**src/rtl/sar_pkg.sv**
```systemverilog
// Shared types and width helpers for the SAR conversion controller.
package sar_pkg;

  // Controller phases: idle, track/hold, bit-by-bit search, result strobe.
  typedef enum logic [1:0] {
    StIdle,
    StSample,
    StConvert,
    StDone
  } sar_state_t;

  // Bits needed to count 0..v-1, never less than one so a counter always exists.
  function automatic int unsigned cnt_width(input int unsigned v);
    return (v > 1) ? $clog2(v) : 1;
  endfunction

  // Counter widths for the default configuration (8 bits, 2 sample, 1 settle).
  localparam int unsigned DefSampleCntW = cnt_width(2);
  localparam int unsigned DefSettleCntW = cnt_width(1);
  localparam int unsigned DefBitIdxW    = cnt_width(8);

endpackage

```
**src/rtl/sar_logic.sv**
```systemverilog
// Successive-approximation controller: sample phase, MSB-first binary search
// driven through dac_code / comp_in, then a one-cycle done strobe with the result.
module sar_logic
  import sar_pkg::*;
#(
  parameter int unsigned DAC_BITS      = 8,
  parameter int unsigned SAMPLE_CYCLES = 2,
  parameter int unsigned SETTLE_CYCLES = 1
) (
  input  logic                clk,
  input  logic                rst,
  input  logic                start,
  input  logic                comp_in,
  output logic                sample,
  output logic                busy,
  output logic [DAC_BITS-1:0] dac_code,
  output logic [DAC_BITS-1:0] data_out,
  output logic                done
);

  localparam int unsigned SampleW = cnt_width(SAMPLE_CYCLES);
  localparam int unsigned SettleW = cnt_width(SETTLE_CYCLES);
  localparam int unsigned CntW    = (SampleW > SettleW) ? SampleW : SettleW;
  localparam int unsigned KW      = cnt_width(DAC_BITS);

  localparam logic [CntW-1:0] SampleLast = CntW'(SAMPLE_CYCLES - 1);
  localparam logic [CntW-1:0] SettleLast = CntW'(SETTLE_CYCLES - 1);
  localparam logic [KW-1:0]   KTop       = KW'(DAC_BITS - 1);

  sar_state_t          state_q, state_d;
  logic [CntW-1:0]     cnt_q, cnt_d;
  logic [KW-1:0]       k_q, k_d;
  logic [DAC_BITS-1:0] trial_q, trial_d;
  logic [DAC_BITS-1:0] data_q, data_d;
  logic                sample_q, sample_d;
  logic                busy_q, busy_d;
  logic                done_q, done_d;

  // Next-state, trial register update and registered-output decode.
  always_comb begin
    state_d = state_q;
    cnt_d   = cnt_q;
    k_d     = k_q;
    trial_d = trial_q;
    data_d  = data_q;

    unique case (state_q)
      StIdle: begin
        trial_d = '0;
        cnt_d   = '0;
        if (start) begin
          state_d = StSample;
        end
      end

      StSample: begin
        if (cnt_q == SampleLast) begin
          cnt_d               = '0;
          k_d                 = KTop;
          trial_d             = '0;
          trial_d[DAC_BITS-1] = 1'b1;
          state_d             = StConvert;
        end else begin
          cnt_d = cnt_q + 1'b1;
        end
      end

      StConvert: begin
        // comp_in only matters on the edge that closes a settle phase.
        if (cnt_q == SettleLast) begin
          cnt_d = '0;
          if (!comp_in) begin
            trial_d[k_q] = 1'b0;
          end
          if (k_q != '0) begin
            k_d          = k_q - 1'b1;
            trial_d[k_d] = 1'b1;
          end else begin
            data_d  = trial_d;
            trial_d = '0;
            state_d = StDone;
          end
        end else begin
          cnt_d = cnt_q + 1'b1;
        end
      end

      StDone: begin
        state_d = StIdle;
      end

      default: begin
        state_d = StIdle;
      end
    endcase

    // Outputs are decoded from the next state so they line up with it after the edge.
    sample_d = (state_d == StSample);
    busy_d   = (state_d != StIdle);
    done_d   = (state_d == StDone);
  end

  // State and output registers with synchronous reset.
  always_ff @(posedge clk) begin
    if (rst) begin
      state_q  <= StIdle;
      cnt_q    <= '0;
      k_q      <= '0;
      trial_q  <= '0;
      data_q   <= '0;
      sample_q <= 1'b0;
      busy_q   <= 1'b0;
      done_q   <= 1'b0;
    end else begin
      state_q  <= state_d;
      cnt_q    <= cnt_d;
      k_q      <= k_d;
      trial_q  <= trial_d;
      data_q   <= data_d;
      sample_q <= sample_d;
      busy_q   <= busy_d;
      done_q   <= done_d;
    end
  end

  // trial_q is held at zero outside CONVERT, so it doubles as the DAC code.
  assign dac_code = trial_q;
  assign data_out = data_q;
  assign sample   = sample_q;
  assign busy     = busy_q;
  assign done     = done_q;

endmodule

```
**config.mk**
```make
export PLATFORM = asap7
export DESIGN_NAME = sar_logic
export DESIGN_NICKNAME = d
export VERILOG_FILES = /design/src/rtl/sar_pkg.sv /design/src/rtl/sar_logic.sv
export SDC_FILE = /design/constraint.sdc
export NUM_CORES = 1
export LEC_CHECK = 0
export BUFFER_PORTS_ARGS = -buffer_cell BUFx2_ASAP7_75t_R
export CAP_MARGIN = 30
export CORE_AREA = 1 1 9 9.2
export CORNER = TC
export CTS_CLUSTER_SIZE = 8
export DETAILED_ROUTE_END_ITERATION = 7
export DIE_AREA = 0 0 10 10.2
export GPL_TIMING_DRIVEN = 0
export PLACE_DENSITY = 0.51
export SYNTH_ARGS = -nofsm -noshare
export SYNTH_HDL_FRONTEND = slang
export SYNTH_SLANG_ARGS = --single-unit
```
**constraint.sdc**
```tcl
# times in ps, capacitances in fF
create_clock -name clk -period 252 [get_ports clk]
set_clock_uncertainty 15 [all_clocks]
set_input_delay 63 -clock clk [delete_from_list [all_inputs] [get_ports clk]]
set_output_delay 63 -clock clk [all_outputs]
set_load 1 [all_outputs]
```
==> flow_metrics.env <==
export IMPL_outcome="completed"
export IMPL_start_kind="register"
export IMPL_worst_slew_margin_rel_pct=80.1
export IMPL_setup_ws_ps=4.32
export IMPL_hold_path_startpoint="rst"
export IMPL_finalHoldViolations=0
export IMPL_cts_root_buf="BUFx2"
export IMPL_min_period_ps=248
export IMPL_path_buf_inv=1
export IMPL_cp_arrival_ps=269
export IMPL_cap_violations=0
export IMPL_r2r_cells=5
export IMPL_fmax_mhz=4040
export IMPL_end_kind="register"
export IMPL_via_per_inst=5.76
export IMPL_drt_first_pass_iters=4
export IMPL_ys_seq_area_share_pct=39.7
export IMPL_port_buffers=21
export IMPL_hold_depth=2
export IMPL_slowest_delay_ps=61
export IMPL_cts_hold_buf=0
export IMPL_hold_class="in -> reg"
export IMPL_wire_per_inst_um=1.54
export IMPL_clock_path_buffers=2
export IMPL_finalSetupTns_ps=0
export IMPL_dr_first_iter_drc_count=30
export IMPL_syn_cell_area_um2=18.3
export IMPL_leakagePower_nw=21.9
export IMPL_vdd_ir_drop_max_mv=2.54
export IMPL_wirelength_um=363
export IMPL_insertion_delay_ps=51
export IMPL_die_w_um=10
export IMPL_cts_htree_levels=1
export IMPL_nFillCells=334
export IMPL_antennaDiodeCount=0
export IMPL_ioPinCount=23
export IMPL_rrSetupSlack_ps=4
export IMPL_path_delay_family="simple AND/OR/NAND/NOR gates"
export IMPL_overflow=0
export IMPL_worstPathRequired_ps=273
export IMPL_place_ws_ps=4.69
export IMPL_clkTransAtPathRegs_ps=47
export IMPL_whs_endpoint="dac_code[7]"
export IMPL_core_area_um2=64.3
export IMPL_place_congestion=0.500
export IMPL_syn2layout_area_growth_pct=24.8
export IMPL_crit_type="reg -> reg"
export IMPL_finalMaxSlewViolations=0
export IMPL_start_util_pct=28.5
export IMPL_synth_cell_type_count=28
export IMPL_chipHeight_um=10.2
export IMPL_postRouteAntennaNets=0
export IMPL_regArea_um2=7.29
export IMPL_powerDensity_mw_per_mm2=11000
export IMPL_grt_setup_unrepaired="no"
export IMPL_yosysWarnings=1
export IMPL_clkSinkCount=25
export IMPL_min_period_over_period_pct=98.3
export IMPL_synthesis_nets=149
export IMPL_row_count=30
export IMPL_r2r_start="k_q[0]"
export IMPL_worstSetupPathDepth=5
export IMPL_synth_seq_cells=25
export IMPL_dpl_hpwl_um=277
export IMPL_grt_pass1_vias=1317
export IMPL_fin_nets=181
export IMPL_worst_pin_slew_ps=63.6
export IMPL_track_usage_pct=4.58
export IMPL_drc=0
export IMPL_setup_viol=0
export IMPL_numCtsBuffers=3
export IMPL_worst_path_max_fanout=6
export IMPL_cts_tree="done"
export IMPL_r2r_end="k_q[1]"
export IMPL_drive_gt1_share_pct=35.2
export IMPL_synth_cells=145
export IMPL_die_area_um2=102
export IMPL_cp_cell_sequence="BUFx3 -> AND3x2 -> OR4x2 -> AO32x1 -> AOI211x1"
export IMPL_cp_slowest_cell="DFFHQNx1"
export IMPL_grt_start_max_net_pins=16
export IMPL_multi_input_area_um2=8.97
export IMPL_vias=1360
export IMPL_grt_pass1_wl_um=594
export IMPL_syn_area_per_cell_um2=0.126
## sequential cells by signal (all words and copies together) (netlist names)
name,flops
cnt_q,1
k_q,3
data_out,8
sample,1
state_q,2
dac_code,8
busy,1
done,1
## where the power goes
part	leakage (nW)	internal (mW)	switching, mW
registers	5.52	0.122	0.00187
clock network	0.921	0.0516	0.0378
logic	15.5	0.0168	0.0204
total	21.9	0.191	0.0601
## metal layers
metal  vias up  wire [µm]  share of wire (%)  global-route usage [%]
M7           -          0                  0                       0
M6           0          0                  0                       0
M5           0         13                3.6                    1.50
M4          13         33                9.1                    1.48
M3          78        167                 46                    9.15
M2         704        149                 41                    10.1
M1         565          -                  -                       -
## cells in the final DEF (no fill, tap or decap), drive strengths merged
master | netlist | layout
AO221 | 1 | 1
AND3 | 6 | 6
NAND2 | 6 | 6
OR4 | 4 | 4
XOR2 | 1 | 1
OA211 | 4 | 4
INV | 28 | 28
NOR2 | 8 | 8
AOI21 | 2 | 2
DFFHQN | 25 | 25
AO21 | 6 | 6
OA21 | 4 | 4
AND2 | 7 | 7
OR2 | 1 | 1
BUF | 10 | 41
AOI221 | 1 | 1
OR3 | 7 | 7
AND5 | 3 | 3
AOI211 | 8 | 8
OAI22 | 1 | 1
AO32 | 9 | 9
AND4 | 3 | 3
## metrics by stage
| step | hold slack [ps] | util (%) | std cells | power [mW] | area, µm² |
|---|---|---|---|---|---|
| after detailed placement | 43.7 | 33.6 | 226 | 0.166 | 21.6 |
| after global routing | 13.8 | 35.6 | 236 | 0.258 | 22.9 |
| after CTS | 14.6 | 34.6 | 230 | 0.252 | 22.3 |
| after global placement | 43.5 | 33.6 | 226 | 0.165 | 21.6 |
| final | 14.7 | 35.6 | 236 | 0.251 | 22.9 |
| after floorplan | 41.3 | - | 145 | 0.158 | 18.3 |
## cells in the mapped netlist
master    count  area, µm²
AND2x2        6      0.525
AND2x4        1      0.146
AND3x1        4      0.350
AND3x2        2      0.204
AND4x1        3      0.306
AND5x1        3      0.350
AO21x1        6      0.525
AO221x1       1      0.146
AO32x1        9       1.05
AOI211x1      8       1.40
AOI21x1       2      0.233
AOI221x1      1      0.204
BUFx2         6      0.437
BUFx3         3      0.262
BUFx6f        1      0.146
DFFHQNx1     25       7.29
INVx1        27       1.18
INVx2         1     0.0583
NAND2x1       6      0.525
NOR2x1        8      0.700
OA211x2       4      0.467
OA21x2        4      0.408
OAI22x1       1      0.146
OR2x2         1     0.0875
OR3x1         7      0.612
OR4x1         3      0.306
OR4x2         1      0.117
XOR2x2        1      0.160
## kinds of logic after synthesis
kind of cell / Yosys count / share of synthesized area (%)
AO/OA/AOI/OAI: 36 / 25.0
XOR/XNOR: 1 / 0.874
buffers and inverters: 38 / 11.4
flip-flops: 25 / 39.7
AND/OR/NAND/NOR: 45 / 23.1
## worst max path at each step
stage	start	to	slack, ps
final	k_q[0]	k_q[1]	4
after global routing	k_q[1]	dac_code[1]	0.05
after CTS	state_q[0]	k_q[1]	0.8
after detailed placement	k_q[0]	dac_code[1]	5
after global placement	k_q[0]	dac_code[1]	4
after floorplan	k_q[1]	dac_code[1]	15
## worst register-to-register path, delay by kind of cell, from the launching register on
| kind | cells | stage delay (ps) |
|---|---|---|
| flops | 1 | 61 |
| compound gates | 2 | 55 |
| simple gates | 2 | 78 |
| buf+inv | 1 | 24 |
## what timing repair did
| action | CTS | global route |
|---|---|---|
| setup endpoints to repair | 1 | 4 |
| setup buffers | 0 | 7 |
| pin swaps | 1 | 3 |
| gates resized for setup | 0 | 1 |
## final cells by class
cell class              instances  area share [%]
multi-input cells              82            39.2
flip-flops and latches         25            31.8
repair buffers                 28            9.62
well taps                      60            7.64
inverters                      28            5.48
plain buffers                   9            3.38
clock buffers                   4            2.87
(Power assumes the default switching activity.)
